### config.mk
export PLATFORM = ihp-sg13g2
export DESIGN_NAME = mem_bus_arbiter
export DESIGN_NICKNAME = d
export VERILOG_FILES = /design/src/rtl/mem_bus_arbiter.sv
export SDC_FILE = /design/constraint.sdc
export NUM_CORES = 1
export LEC_CHECK = 0
export BUFFER_PORTS_ARGS = -buffer_cell sg13g2_buf_2
export CORE_ASPECT_RATIO = 0.5
export CORE_MARGIN = 20
export CORE_UTILIZATION = 51
export CTS_CLUSTER_SIZE = 4
export DETAILED_ROUTE_END_ITERATION = 8
export GPL_TIMING_DRIVEN = 1
export PLACE_DENSITY = 0.92
export RECOVER_POWER = 100
export SKIP_CTS_REPAIR_TIMING = 1
export SLEW_MARGIN = 40
export SYNTH_ARGS = -nofsm -noshare
export SYNTH_HDL_FRONTEND = slang
export SYNTH_SLANG_ARGS = --single-unit
export TNS_END_PERCENT = 30
### constraint.sdc
create_clock -name iClk -period 1.35 [get_ports iClk]
set_clock_uncertainty 0.2 [all_clocks]
set_input_delay 0.27 -clock iClk [delete_from_list [all_inputs] [get_ports iClk]]
set_output_delay 0.27 -clock iClk [all_outputs]
set_load 0.01 [all_outputs]
### src/rtl/mem_bus_arbiter.sv
// Two-port round-robin arbiter for the shared RV32I memory bus: instruction fetch vs load/store.
// Optional access timeout is enabled by defining MEM_ARB_TIMEOUT_EN.
module mem_bus_arbiter #(
    parameter int TIMEOUT_CYCLES = 255,
    parameter int CNT_W          = 8
) (
    input  logic        iClk,
    input  logic        nRst,
    input  logic        iIfReq,
    input  logic [31:0] iIfAddr,
    output logic        oIfRdy,
    output logic [31:0] oIfData,
    input  logic        iDReq,
    input  logic        iDWe,
    input  logic [31:0] iDAddr,
    input  logic [31:0] iDWData,
    input  logic [3:0]  iDBe,
    output logic        oDRdy,
    output logic [31:0] oDRData,
    output logic        oBusErr,
    output logic [31:0] oMemAddr,
    output logic [31:0] oMemData,
    output logic [3:0]  oMemBe,
    output logic        oMemRead,
    output logic        oMemWrite,
    input  logic [31:0] iMemData,
    input  logic        iMemRdy
);

    typedef enum logic [1:0] {
        IDLE   = 2'd0,
        IF_ACC = 2'd1,
        D_ACC  = 2'd2
    } state_t;

    state_t      state, state_nxt;
    logic        last_d, last_d_nxt;
    logic        gnt_if, gnt_d;
    logic [31:0] addr_nxt, wdata_nxt, if_data_nxt, d_rdata_nxt;
    logic [3:0]  be_nxt;
    logic        rd_nxt, wr_nxt, if_rdy_nxt, d_rdy_nxt;

`ifdef MEM_ARB_TIMEOUT_EN
    logic [CNT_W-1:0] cnt, cnt_nxt;
    logic             err_nxt;
`else
    localparam int cfg_unused = TIMEOUT_CYCLES + CNT_W;
    assign oBusErr = 1'b0;
`endif

    always_comb begin
        state_nxt   = state;
        last_d_nxt  = last_d;
        addr_nxt    = oMemAddr;
        wdata_nxt   = oMemData;
        be_nxt      = oMemBe;
        rd_nxt      = oMemRead;
        wr_nxt      = oMemWrite;
        if_rdy_nxt  = 1'b0;
        d_rdy_nxt   = 1'b0;
        if_data_nxt = oIfData;
        d_rdata_nxt = oDRData;
        // Round-robin: on a tie the port that was not granted last wins
        gnt_if      = iIfReq && (!iDReq || last_d);
        gnt_d       = iDReq && (!iIfReq || !last_d);
`ifdef MEM_ARB_TIMEOUT_EN
        cnt_nxt     = cnt;
        err_nxt     = 1'b0;
`endif
        case (state)
            IDLE: begin
                if (gnt_if) begin
                    state_nxt  = IF_ACC;
                    last_d_nxt = 1'b0;
                    addr_nxt   = {iIfAddr[31:2], 2'b00};
                    wdata_nxt  = 32'h0;
                    be_nxt     = 4'hF;
                    rd_nxt     = 1'b1;
                    wr_nxt     = 1'b0;
`ifdef MEM_ARB_TIMEOUT_EN
                    cnt_nxt    = '0;
`endif
                end else if (gnt_d) begin
                    state_nxt  = D_ACC;
                    last_d_nxt = 1'b1;
                    addr_nxt   = {iDAddr[31:2], 2'b00};
                    wdata_nxt  = iDWData;
                    be_nxt     = iDBe;
                    rd_nxt     = !iDWe;
                    wr_nxt     = iDWe;
`ifdef MEM_ARB_TIMEOUT_EN
                    cnt_nxt    = '0;
`endif
                end
            end
            IF_ACC, D_ACC: begin
                if (iMemRdy) begin
                    state_nxt = IDLE;
                    rd_nxt    = 1'b0;
                    wr_nxt    = 1'b0;
                    if (state == IF_ACC) begin
                        if_rdy_nxt  = 1'b1;
                        if_data_nxt = iMemData;
                    end else begin
                        d_rdy_nxt = 1'b1;
                        if (oMemRead) begin
                            d_rdata_nxt = iMemData;
                        end
                    end
                end
`ifdef MEM_ARB_TIMEOUT_EN
                // A ready on the limit cycle takes precedence over the timeout
                else if (cnt == CNT_W'(TIMEOUT_CYCLES - 1)) begin
                    state_nxt = IDLE;
                    rd_nxt    = 1'b0;
                    wr_nxt    = 1'b0;
                    err_nxt   = 1'b1;
                    if (state == IF_ACC) begin
                        if_rdy_nxt  = 1'b1;
                        if_data_nxt = 32'h0;
                    end else begin
                        d_rdy_nxt   = 1'b1;
                        d_rdata_nxt = 32'h0;
                    end
                end else begin
                    cnt_nxt = cnt + CNT_W'(1);
                end
`endif
            end
            default: begin
                state_nxt = IDLE;
                rd_nxt    = 1'b0;
                wr_nxt    = 1'b0;
            end
        endcase
    end

    always_ff @(posedge iClk) begin
        if (!nRst) begin
            state     <= IDLE;
            last_d    <= 1'b0;
            oMemAddr  <= 32'h0;
            oMemData  <= 32'h0;
            oMemBe    <= 4'h0;
            oMemRead  <= 1'b0;
            oMemWrite <= 1'b0;
            oIfRdy    <= 1'b0;
            oDRdy     <= 1'b0;
            oIfData   <= 32'h0;
            oDRData   <= 32'h0;
`ifdef MEM_ARB_TIMEOUT_EN
            cnt       <= '0;
            oBusErr   <= 1'b0;
`endif
        end else begin
            state     <= state_nxt;
            last_d    <= last_d_nxt;
            oMemAddr  <= addr_nxt;
            oMemData  <= wdata_nxt;
            oMemBe    <= be_nxt;
            oMemRead  <= rd_nxt;
            oMemWrite <= wr_nxt;
            oIfRdy    <= if_rdy_nxt;
            oDRdy     <= d_rdy_nxt;
            oIfData   <= if_data_nxt;
            oDRData   <= d_rdata_nxt;
`ifdef MEM_ARB_TIMEOUT_EN
            cnt       <= cnt_nxt;
            oBusErr   <= err_nxt;
`endif
        end
    end

endmodule

* Word level (Yosys, flattened, before mapping)
Index checks and enable logic that the tools add are counted.
Cells by class: muxes and demuxes 21, reductions and logical operators 16, equality and inequality tests 4, bitwise gates (word level) 1
Operators with widths (number):
- two-way mux 32 bit | 4
- two-way mux 1 bit | 9
- two-way mux 4 bit | 2
- two-way mux 2 bit | 3
- AND reduction 3 bit | 2
- zero test 1 bit | 4
- case mux 1 bit (2 select lines) | 2
- case mux 2 bit (2 select lines) | 1
- AND reduction 2 bit | 2
- AND reduction 4 bit | 1
- != test 3 bit, second input constant | 1
- equality test 2 x 1 -> 1 bit, second input constant | 1
- equality test 2 bit, second input constant | 1
- logical AND 1 bit | 2
- zero test 2 bit | 1
- logical OR 1 bit | 2
- != test 2 bit, second input constant | 1
- nonzero test 2 bit | 1
- OR reduction 2 bit | 1
- inverter 1 bit | 1
Storage, ports and cells: output and inout port bits 137, word-level logic and storage cells 53, register bits 139

* Longest topological paths before layout
Gate-level depths: netlist of the first run.
word-level depth 6, gate-level depth with buffers 8, mapped depth without buffers 4

* Worst setup path before layout of the first run
No wires, ideal clock.
path kind input port to flip-flop, from in iIfReq, to reg oMemRead, arrival time 835 ps, slack 190 ps, cell stages on the path 8, library setup time 125 ps, data required time 1025 ps, path through buf_8 -> nor2_2 -> nor3_2 -> buf_8 -> buf_16 -> buf_16 -> o21ai_1 -> a21oi_2
Between the ends: cells in the longest elaborated chain, start to end 5, elaborated cells on any way between the ends 8
Ends and longest elaborated chain:
- start: declaration | RTL line 9 | input logic iIfReq,
- zero test 1 bit | RTL line 65 | gnt_d = iDReq && (!iIfReq || !last_d);
- logical OR 1 bit | RTL line 65
- logical AND 1 bit | RTL line 65
- != test 3 bit (no source line)
- AND reduction 2 bit (no source line)
- end signal: assignment | RTL line 161 | oMemRead <= rd_nxt;
- end: declaration | RTL line 24 | output logic oMemRead,
Several ways; a longest one is shown, not always the timed one. A chain may end at the register's enable or synchronous reset.

* Worst setup path in the final report of the first run
from reg state[1], to reg oMemAddr[29]
Between the ends: cells in the longest elaborated chain, start to end 2
Ends and longest elaborated chain:
- start: declaration | RTL line 36 | state_t state, state_nxt;
- start signal: assignment | RTL line 156 | state <= state_nxt;
- zero test 2 bit | RTL line 70 | case (state)
- AND reduction 2 bit (no source line)
- end signal: assignment | RTL line 158 | oMemAddr <= addr_nxt;
- end: declaration | RTL line 21 | output logic [31:0] oMemAddr,
Every way passes these cells.

==> results.yml, run 1 <==
critical_path:
  critPathLaunchType: "flop"
  cp-end-kind: "flop"
  crit_path_max_fanout: 8
  cpPeakStageDelay_ns: 0.18
  path_class: "flop to flop"
  rr_endpoint: "oMemAddr[29]"
  regToRegSetupSlack_ns: -0.02
  rr_worst_depth: 7
  cpLargestDelayFamily: "buffers and inverters"
  crit_required_ns: 1.37
  crit_path_cell_trace: "buf_1 -> nor3_2 -> buf_8 -> buf_2 -> buf_1 -> o21ai_1 -> a21oi_1"
  arrival_ns: 1.39
  slowest_stage: "dfrbpq_1"
  r2r-start: "state[1]"
  crit_top_cell: "buf_1"
  cp.buffers_inverters: 4
clocking:
  cts_buffers: 49
  cts.reportedPaths.clkPinSlew_ns: 0.03
  clockBufferDepth: 3
  root_buffer: "buf_8"
  clk_latency_ns: 0.36
  clock-sinks: 137
  h-tree-depth: 5
  cts_tree: "done"
final_layout:
  fin_cells: 1251
  n_antenna_cell: 0
  drive_above_1_share: 0.2446
  layout.nets: 1382
  area_growth_pct: 55.34
global_route:
  track_usage: 0.1030
  grt_pass1_wl_um: 46310
  grt_start_max_net_pins: 17
  grt_pass1_vias: 6237
  antenna_found_initial: 0
  grt_overflow: 0
pwr:
  p_total_mw: 12.60
  clkPwrFrac: 0.408
  power_density_mw_per_mm2: 658.3
  pwr-share-comb: 0.122
  leakagePower_nw: 445.4
  switchingPower_mw: 2.460
  peakVddDrop_mv: 27.41
  internal-power_mw: 10.14
  p_sw_frac: 0.1953
  p_seq_frac: 0.470
synthesis:
  ys_types: 29
  synthTopCellsByArea: "dfrbpq_1 54%, a21oi_1 7.4%, nand2b_1 4.9%, mux2_1 4.7%, a21oi_2 3.9%"
  synth_area_mm2: 0.01232
  synth_top_cell_by_area: "dfrbpq_1"
  yosysWarnings: 1
  synth_most_common_cell: "dfrbpq_1"
  synth.top_cell.area_share: 0.5447
  syn_avg_cell_area_um2: 19.94
  netlist_instances: 618
  ys_ff_latch: 137
  synth_flop_cell: "dfrbpq_1"
  yosysSeqAreaShare: 0.5447
  synth_common_cells: "137 x dfrbpq_1, 100 x a21oi_1, 67 x nand2b_1"
detailed_routing:
  drt-total-wl_um: 40450
  metal3_wirelength_um: 12260
  first_pass_iters: 5
  drc: 0
  metal4_wirelength_um: 5232
  postRouteAntennaNets: 0
  wl_per_cell_um: 32.34
  drt-metal2-wl_um: 22890
  via_count: 7446
  drt_iter0_markers: 750
  routed_via_density: 5.952
floorplan:
  coreArea_mm2: 0.02322
  rows: 28
  die_area_mm2: 0.03895
  fp.dieH_um: 149.9
  initial_utilization: 0.5307
  tap_cells: 0
  die_x_um: 259.8
  io_pins: 275
timing:
  slew_headroom: 0.8977
  hold_violations: 2
  rsz0062_at_grt: "yes"
  layout_setup_ws_ns: -0.02030
  fanout_violations: 1
  whs_ns: -0.01062
  slew_violations: 0
  final-setup-viol-count: 2
  timing.final.crit_share: 1.015
  tightest_slew_ns: 0.2566
  max_freq_mhz: 729.8
  fin_crit_ns: 1.370
place:
  placed_cells: 1071
  dp_slack_ns: -0.02217
  gp_congestion: 0.5567
  dp_hpwl_um: 24720
  port_buffers: 267
min_path:
  min_to: "oMemAddr[26]"
  hold_start: "iIfAddr[26]"
  hp-class: "input pin to flop"
  whs_path_depth: 4
run:
  drv_cap: 0
outcome:
  status: "finished, violations left"
  violations: "negative hold slack, max-fanout violations, negative setup slack"
-- worst reg2reg max path, stage by stage (launching register included) --
cell and delay (ns):
dfrbpq_1 0.18, buf_1 0.12, nor3_2 0.16, buf_8 0.13, buf_2 0.12, buf_1 0.11, o21ai_1 0.08, a21oi_1 0.12
-- per-stage QoR --
stage / setup TNS [ns] / hold slack, ns / util / instance area, um^2
floorplan: 0 / 0.08031 / - / 13320
global placement: 0 / 0.08615 / 0.6812 / 15810
detailed placement: -0.1224 / 0.08876 / 0.6815 / 15820
CTS: 0 / -0.1341 / 0.7484 / 17370
global route: -0.7033 / -0.006432 / 0.8244 / 19140
finish: -0.02092 / -0.01062 / 0.8244 / 19140
-- layout by cell type (no fill, tap or decap) --
cell type      instances
and2_1                33
buf_8                 55
o21ai_1               36
tielo                  3
buf_2                154
mux2_1                32
and3_1                31
tiehi                137
buf_1                193
inv_2                  1
nor3_2                 1
nor2b_1                1
nor3_1                 2
nor2_2                 1
buf_4                  7
a21oi_1               99
nand3_1               35
dfrbpq_1             136
and3_2                 1
nand3b_1               1
or3_1                  1
nand2b_1              67
nand2_2               34
nor2b_2                1
inv_1                 11
a21oi_2               34
buf_16                16
dlygate4sd3_1        122
dfrbpq_2               1
nor2_1                 5
-- flip-flops by register name, indices dropped and copies added, names as in the netlist, 2 cells and up --
signal	flops
oDRData	32
oIfData	32
oMemData	32
oMemAddr	30
oMemBe	4
state	2
-- logic make-up (layout without fill, tap and decap cells) --
family,count (synthesis),count (layout),synth area share
AND/OR/NAND/NOR,214,214,0.1726
AO/OA/AOI/OAI,169,169,0.1390
flip-flops,137,137,0.5447
buffers and inverters,64,559,0.09542
other,2,140,0.001178
multiplexers,32,32,0.04712
-- worst max path at each step --
stage               startpoint      endpoint  slack [ns]  depth (start not counted)
floorplan               iIfReq      oMemRead        0.19                          8
global placement       iMemRdy   oIfData[25]        0.04                          6
detailed placement       iDReq   oMemData[6]       -0.02                          7
CTS                   state[1]        last_d       0.008                          7
global route          state[1]  oMemAddr[29]       -0.09                          7
finish                state[1]  oMemAddr[29]       -0.02                          7
-- power groups by stage --
| stage | Combinational (mW) | Sequential (mW) | Clock [mW] |
|---|---|---|---|
| after floorplan | 0.700 | 5.99 | 0 |
| after global placement | 1.21 | 5.94 | 0 |
| after detailed placement | 1.25 | 5.96 | 0 |
| after CTS | 1.27 | 5.92 | 5.02 |
| after global routing | 1.64 | 5.94 | 5.31 |
| final | 1.54 | 5.93 | 5.14 |
-- area by class of cell --
type                       count  area [um^2]
fill                         823         4077
inverter                       3        18.14
multi-input combinational    415         4429
timing repair buffer         498         5411
clock buffer                  49         1504
sequential                   137         6713
tie                          140         1016
clock inverter                 9        48.99
-- per-layer routing --
| metal | GRT usage | part of all wire | vias to the layer above |
|---|---|---|---|
| Metal1 | - | - | 3337 |
| Metal4 | 0.004879 | 0.13 | 17 |
| Metal5 | 0 | 0.0016 | - |
| Metal2 | 0.3123 | 0.57 | 3537 |
| Metal3 | 0.1220 | 0.30 | 555 |
(Power assumes the default switching activity.)
==> run 2: changes to the inputs <==
--- a/config.mk
+++ b/config.mk
@@ -6,11 +6,13 @@
 export NUM_CORES = 1
 export LEC_CHECK = 0
+export ABC_AREA = 1
 export BUFFER_PORTS_ARGS = -buffer_cell sg13g2_buf_2
 export CORE_ASPECT_RATIO = 0.5
 export CORE_MARGIN = 20
-export CORE_UTILIZATION = 51
+export CORE_UTILIZATION = 50
 export CTS_CLUSTER_SIZE = 4
 export DETAILED_ROUTE_END_ITERATION = 8
 export GPL_TIMING_DRIVEN = 1
+export HOLD_SLACK_MARGIN = 0.15
 export PLACE_DENSITY = 0.92
 export RECOVER_POWER = 100
==> constraint.sdc (replaced) <==
create_clock -name iClk -period 1.35 [get_ports iClk]
set_clock_uncertainty 0.2 [all_clocks]
set_input_delay 0.0675 -clock iClk [delete_from_list [all_inputs] [get_ports iClk]]
set_output_delay 0.0675 -clock iClk [all_outputs]
set_load 0.01 [all_outputs]
==> run 2 against run 1 <==
  * The run still ends with negative hold slack, max-fanout violations, negative setup slack unresolved
  * Combinational power grew 19%
  * Wire length up 26%
  * Synthesized area fell by 4.9%
  * Register-to-register slack worse by 0.21 ns
  * Flip-flop and latch count stayed put
  * Non-clock buffer count increased by 103
  * Setup slack worse by 0.21 ns
  * Count of clock-buffer cells in the layout unchanged
  * Sequential power rose by 2%
  * Global-route usage increased by 0.41 points
  * Sequential share of layout area fell by 2.5 points
  * Hold slack lost 0.28 ns
  * Largest power group unchanged
==> results.yml, run 2 <==
outcome:
  status: "finished, violations left"
  violations: "negative hold slack, max-fanout violations, negative setup slack"
timing:
  fin_crit_ns: 1.579
  fanout_violations: 1
  slew_violations: 0
  hold_violations: 29
  tightest_slew_ns: 0.2916
  layout_setup_ws_ns: -0.2288
  final-setup-viol-count: 96
  slew_headroom: 0.8837
  rsz0062_at_grt: "yes"
  whs_ns: -0.2885
  timing.final.crit_share: 1.170
  max_freq_mhz: 633.4
floorplan:
  rows: 27
  die_x_um: 256.5
  initial_utilization: 0.5315
  tap_cells: 0
  io_pins: 275
  die_area_mm2: 0.03802
  fp.dieH_um: 148.2
  coreArea_mm2: 0.02205
global_route:
  track_usage: 0.1071
  grt_util_metal3: 0.1275
  grt_pass1_vias: 6234
  grt_overflow: 0
  grt_busiest_layer: "Metal2"
  antenna_found_initial: 0
  grt_start_max_net_pins: 17
  grtUsagemetal4: 0.01041
  grt_pass1_wl_um: 45840
  use_metal2: 0.3151
critical_path:
  rr_worst_depth: 7
  crit_top_cell: "o21ai_1"
  crit_path_cell_trace: "nor2_2 -> o21ai_1 -> buf_4 -> inv_16 -> buf_1 -> o21ai_1 -> a21oi_1"
  crit_path_max_fanout: 8
  critPathLaunchType: "flop"
  slowest_stage: "dfrbpq_1"
  cpPeakStageDelay_ns: 0.24
  path_class: "flop to flop"
  arrival_ns: 1.61
  cp-end-kind: "flop"
  crit_required_ns: 1.39
synthesis:
  yosysWarnings: 1
  synth_area_mm2: 0.01172
  synthSimpleGateAreaFrac: 0.08671
  netlist_instances: 654
  synth.top_cell.area_share: 0.5728
  ys_types: 24
  synth-xor-area-share: 0
  synth_common_cells: "137 x dfrbpq_1, 100 x a21oi_1, 99 x o21ai_1"
  synth-compound-area-share: 0.2321
  synth_flop_cell: "dfrbpq_1"
  syn_avg_cell_area_um2: 17.92
  synth_comb_area_leader: "compound AO/OA/AOI/OAI gates"
  yosysSeqAreaShare: 0.5728
  synth.area.mux_share: 0
  ys_ff_latch: 137
  synth_top_cell_by_area: "dfrbpq_1"
  synth_most_common_cell: "dfrbpq_1"
  synthTopCellsByArea: "dfrbpq_1 57%, a21oi_2 7.8%, a21oi_1 7.7%, o21ai_1 7.7%, nand2_1 5.1%"
final_layout:
  n_antenna_cell: 0
  layout_commonest_cell: "buf_2"
  final_area_mm2: 0.02059
  final_util: 0.9339
  largestRegisters: "oDRData: 32 flops, oIfData: 32 flops, oMemData: 32 flops"
  layout_common_cells: "237 x buf_2, 234 x dlygate4sd3_1, 137 x dfrbpq_1, 137 x tiehi, 116 x buf_1"
  drive_above_1_share: 0.2823
  area_growth_pct: 75.70
  layout.nets: 1530
clocking:
  cts_tree: "done"
  h-tree-depth: 5
  cts.reportedPaths.clkPinSlew_ns: 0.03
  clockBufferDepth: 3
  clk_latency_ns: 0.37
  root_buffer: "buf_8"
  cts_buffers: 49
  clock-sinks: 137
pwr:
  leakagePower_nw: 363.4
  switchingPower_mw: 2.891
  pwr-share-comb: 0.139
  power_density_mw_per_mm2: 638.9
  clkPwrFrac: 0.404
  p_sw_frac: 0.2197
  internal-power_mw: 10.26
  p_seq_frac: 0.457
  peakVddDrop_mv: 7.927
place:
  gp_congestion: 0.5610
  place_area_mm2: 0.01529
  dp_hpwl_um: 24470
  port_buffers: 267
min_path:
  whs_path_depth: 3
  hp-class: "input pin to flop"
detailed_routing:
  wl_per_cell_um: 36.54
  drt-metal2-wl_um: 25950
  first_pass_iters: 5
  drt_iter0_markers: 1136
  postRouteAntennaNets: 0
  drc: 0
  via_count: 8802
  routed_via_density: 6.292
  metal3_wirelength_um: 15330
  metal4_wirelength_um: 9790
  drt-total-wl_um: 51110
run:
  drv_cap: 0
## run 2: final cells by class
| cell class | instances | area [um^2] |
|---|---|---|
| clock buffer | 49 | 1504 |
| clock inverter | 9 | 48.99 |
| fill | 424 | 1457 |
| inverter | 78 | 460.9 |
| multi-input combinational | 385 | 3739 |
| sequential | 137 | 6711 |
| tie | 140 | 1016 |
| timing repair buffer | 601 | 7107 |
## run 2: through the flow
| stage | std cells | TNS (ns) | power [mW] | setup slack (ns) | hold slack, ns |
|---|---|---|---|---|---|
| 2_1_floorplan | 792 | 0 | 6.756 | 0.2662 | -0.03352 |
| 3_3_place_gp | 1104 | 0 | 7.185 | 0.08151 | 0.03126 |
| 3_5_place_dp | 1108 | -0.2179 | 7.243 | -0.05293 | 0.03503 |
| 4_1_cts | 1166 | -0.6149 | 12.30 | -0.1156 | -0.3472 |
| 5_1_grt | 1399 | -13.51 | 13.39 | -0.2516 | -0.3007 |
| 6_report | 1399 | -10.60 | 13.15 | -0.2288 | -0.2885 |
## run 2: routing by layer
| layer | part of all wire | vias to the layer above |
|---|---|---|
| Metal1 | - | 3605 |
| Metal2 | 0.51 | 4247 |
| Metal3 | 0.30 | 936 |
| Metal4 | 0.19 | 14 |
| Metal5 | 0.00070 | - |
## run 2: worst paths after layout
check                           slack (ns)          from            to
worst max-delay path                 -0.23      state[1]   oMemAddr[4]
worst min-delay path                 -0.29     iDAddr[8]   oMemAddr[8]
worst max register to register       -0.23      state[1]   oMemAddr[4]
worst min register to register        0.11  oMemData[30]  oMemData[30]
## run 2: cell families after synthesis
kind of cell | after synthesis
other | 2
AO/OA/AOI/OAI | 262
AND/OR/NAND/NOR | 123
flip-flops | 137
buffers and inverters | 130
## run 2: power by group through the flow
stage	clock (mW)	sequential [mW]	combinational (mW)
2_1_floorplan	0	6.06	0.692
3_3_place_gp	0	6.01	1.17
3_5_place_dp	0	6.03	1.22
4_1_cts	5.07	5.99	1.24
5_1_grt	5.45	6.03	1.91
6_report	5.31	6.02	1.83
## run 2: worst max-delay path: cells and delay by family, from the launching register on
family / cells / cell delay [ns]
buffers and inverters: 3 / 0.43
AND/OR/NAND/NOR: 1 / 0.13
AO/OA/AOI/OAI: 3 / 0.43
flip-flops: 1 / 0.24
==> run 3: changes to the inputs <==
--- a/config.mk
+++ b/config.mk
@@ -15,5 +15,5 @@
 export GPL_TIMING_DRIVEN = 1
 export HOLD_SLACK_MARGIN = 0.15
-export PLACE_DENSITY = 0.92
+export PLACE_DENSITY = 0.84
 export RECOVER_POWER = 100
 export SKIP_CTS_REPAIR_TIMING = 1
--- a/constraint.sdc
+++ b/constraint.sdc
@@ -3,3 +3,3 @@
 set_input_delay 0.0675 -clock iClk [delete_from_list [all_inputs] [get_ports iClk]]
 set_output_delay 0.0675 -clock iClk [all_outputs]
-set_load 0.01 [all_outputs]
+set_load 0.05 [all_outputs]
==> run 3 against run 2 <==
  * Combinational power grew 18%
  * The flow still finishes with violations (negative hold slack, max-fanout violations, negative setup slack)
  * Die area is the same
  * Core utilization shrank 1.1 points
  * Critical endpoint is now oMemData[31]
  * Maximum frequency grew 11%
  * Largest power group unchanged
==> results.yml, run 3 (synthesized netlist as in run 2, its figures left out) <==
final_layout:
  layout_commonest_cell: "dlygate4sd3_1"
  layout.nets: 1520
  n_antenna_cell: 0
  drive_above_1_share: 0.2239
  layout_common_cells: "233 x dlygate4sd3_1, 191 x buf_1, 152 x buf_2"
  area_growth_pct: 73.66
  largestRegisters: "oDRData: 32 flops, oIfData: 32 flops, oMemData: 32 flops"
  fin_cells: 1389
min_path:
  whs_path_depth: 3
  min_to: "oMemAddr[17]"
  hold_start: "iDAddr[17]"
  hp-class: "input pin to flop"
outcome:
  status: "finished, violations left"
  violations: "negative hold slack, max-fanout violations, negative setup slack"
global_route:
  grt_pass1_vias: 6081
  use_metal2: 0.3074
  grt_overflow: 0
  grt_pass1_wl_um: 44570
  grt_util_metal3: 0.1255
  grtUsagemetal4: 0.002456
  antenna_found_initial: 0
  grt_busiest_layer: "Metal2"
  grt_start_max_net_pins: 17
  track_usage: 0.1032
clocking:
  h-tree-depth: 5
  cts_tree: "done"
  root_buffer: "buf_8"
  cts.reportedPaths.clkPinSlew_ns: 0.03
  clock-sinks: 137
  clk_latency_ns: 0.36
  clockBufferDepth: 3
  cts_buffers: 49
critical_path:
  regToRegSetupSlack_ns: -0.07
  crit_required_ns: 1.37
  critPathLaunchType: "flop"
  crit_path_cell_trace: "nor2_2 -> o21ai_1 -> nor2_2 -> buf_8 -> buf_2 -> nand2_1 -> a21oi_1"
  cp-end-kind: "flop"
  crit_cells: 7
  cpLargestDelayFamily: "simple AND/OR/NAND/NOR gates"
  crit_top_cell: "nor2_2"
  rr_endpoint: "oMemData[31]"
  cpPeakStageDelay_ns: 0.22
  rr_worst_depth: 7
  arrival_ns: 1.44
  crit_path_max_fanout: 8
  path_class: "flop to flop"
  slowest_stage: "dfrbpq_1"
  r2r-start: "state[1]"
  cp.buffers_inverters: 2
detailed_routing:
  drt-metal2-wl_um: 26660
  metal3_wirelength_um: 14440
  via_count: 8510
  routed_via_density: 6.127
  wl_per_cell_um: 34.63
  drc: 0
  drt-total-wl_um: 48100
  drt_iter0_markers: 1159
  metal4_wirelength_um: 6939
  first_pass_iters: 5
  postRouteAntennaNets: 0
floorplan:
  io_pins: 275
  initial_utilization: 0.5315
  rows: 27
  fp.dieH_um: 148.2
  die_x_um: 256.5
  tap_cells: 0
  coreArea_mm2: 0.02205
  die_area_mm2: 0.03802
timing:
  fanout_violations: 1
  slew_headroom: 0.8656
  hold_violations: 31
  rsz0062_at_grt: "yes"
  max_freq_mhz: 705.0
  fin_crit_ns: 1.419
  timing.final.crit_share: 1.051
  whs_ns: -0.2729
  final-setup-viol-count: 28
  slew_violations: 0
  tightest_slew_ns: 0.3370
  layout_setup_ws_ns: -0.06854
place:
  gp_congestion: 0.5482
  placed_cells: 1090
  dp_hpwl_um: 24000
  port_buffers: 267
pwr:
  power_density_mw_per_mm2: 658.4
  p_total_mw: 13.40
  peakVddDrop_mv: 17.78
  leakagePower_nw: 351.3
run:
  drv_cap: 0
-- run 3: cell count changes in the layout (fill, tap and decap cells not counted), sizes merged --
| cell | delta |
|---|---|
| dlygate4sd3 | -1 |
| buf | -9 |
-- run 3: layer usage --
metal,vias to the layer above,share of wire
Metal5,-,0.0012
Metal4,13,0.14
Metal3,730,0.30
Metal2,4179,0.55
Metal1,3588,-
-- run 3: worst max-delay path by stage --
stage / from / end
3_5_place_dp: state[0] / oMemAddr[20]
3_3_place_gp: state[1] / oMemAddr[19]
6_report: state[1] / oMemData[31]
2_1_floorplan: oMemRead / oDRData[10]
5_1_grt: state[1] / oMemData[31]
4_1_cts: state[0] / oMemAddr[20]
-- run 3: area by class of cell --
cell class | instances | area (um^2)
fill | 544 | 1696
clock inverter | 9 | 48.99
inverter | 78 | 460.9
tie | 140 | 1016
sequential | 137 | 6713
timing repair buffer | 591 | 6869
clock buffer | 49 | 1504
multi-input combinational | 385 | 3736
-- run 3: power breakdown --
part / switching [mW] / total, mW / internal (mW)
logic: 1.34 / 2.16 / 0.820
registers: 0.130 / 6.01 / 5.88
clock network: 1.70 / 5.23 / 3.53
total: 3.17 / 13.4 / 10.2
-- run 3: through the flow --
stage	hold WS (ns)	utilization	setup WS, ns	instance area (um^2)	TNS, ns
floorplan	-0.03352	-	0.1987	12720	0
CTS	-0.3469	0.7554	-0.02384	16650	-0.03870
finish	-0.2729	0.9230	-0.06854	20350	-0.5683
global placement	0.03421	0.6849	0.04580	15100	0
global route	-0.2879	0.9230	-0.1083	20350	-2.381
detailed placement	0.04144	0.6849	-0.02417	15100	-0.03721
-- run 3: worst min-delay path, delay by kind of cell --
kind / cells / cell delay (ns)
compound gates: 2 / 0.13
buf+inv: 1 / 0.06
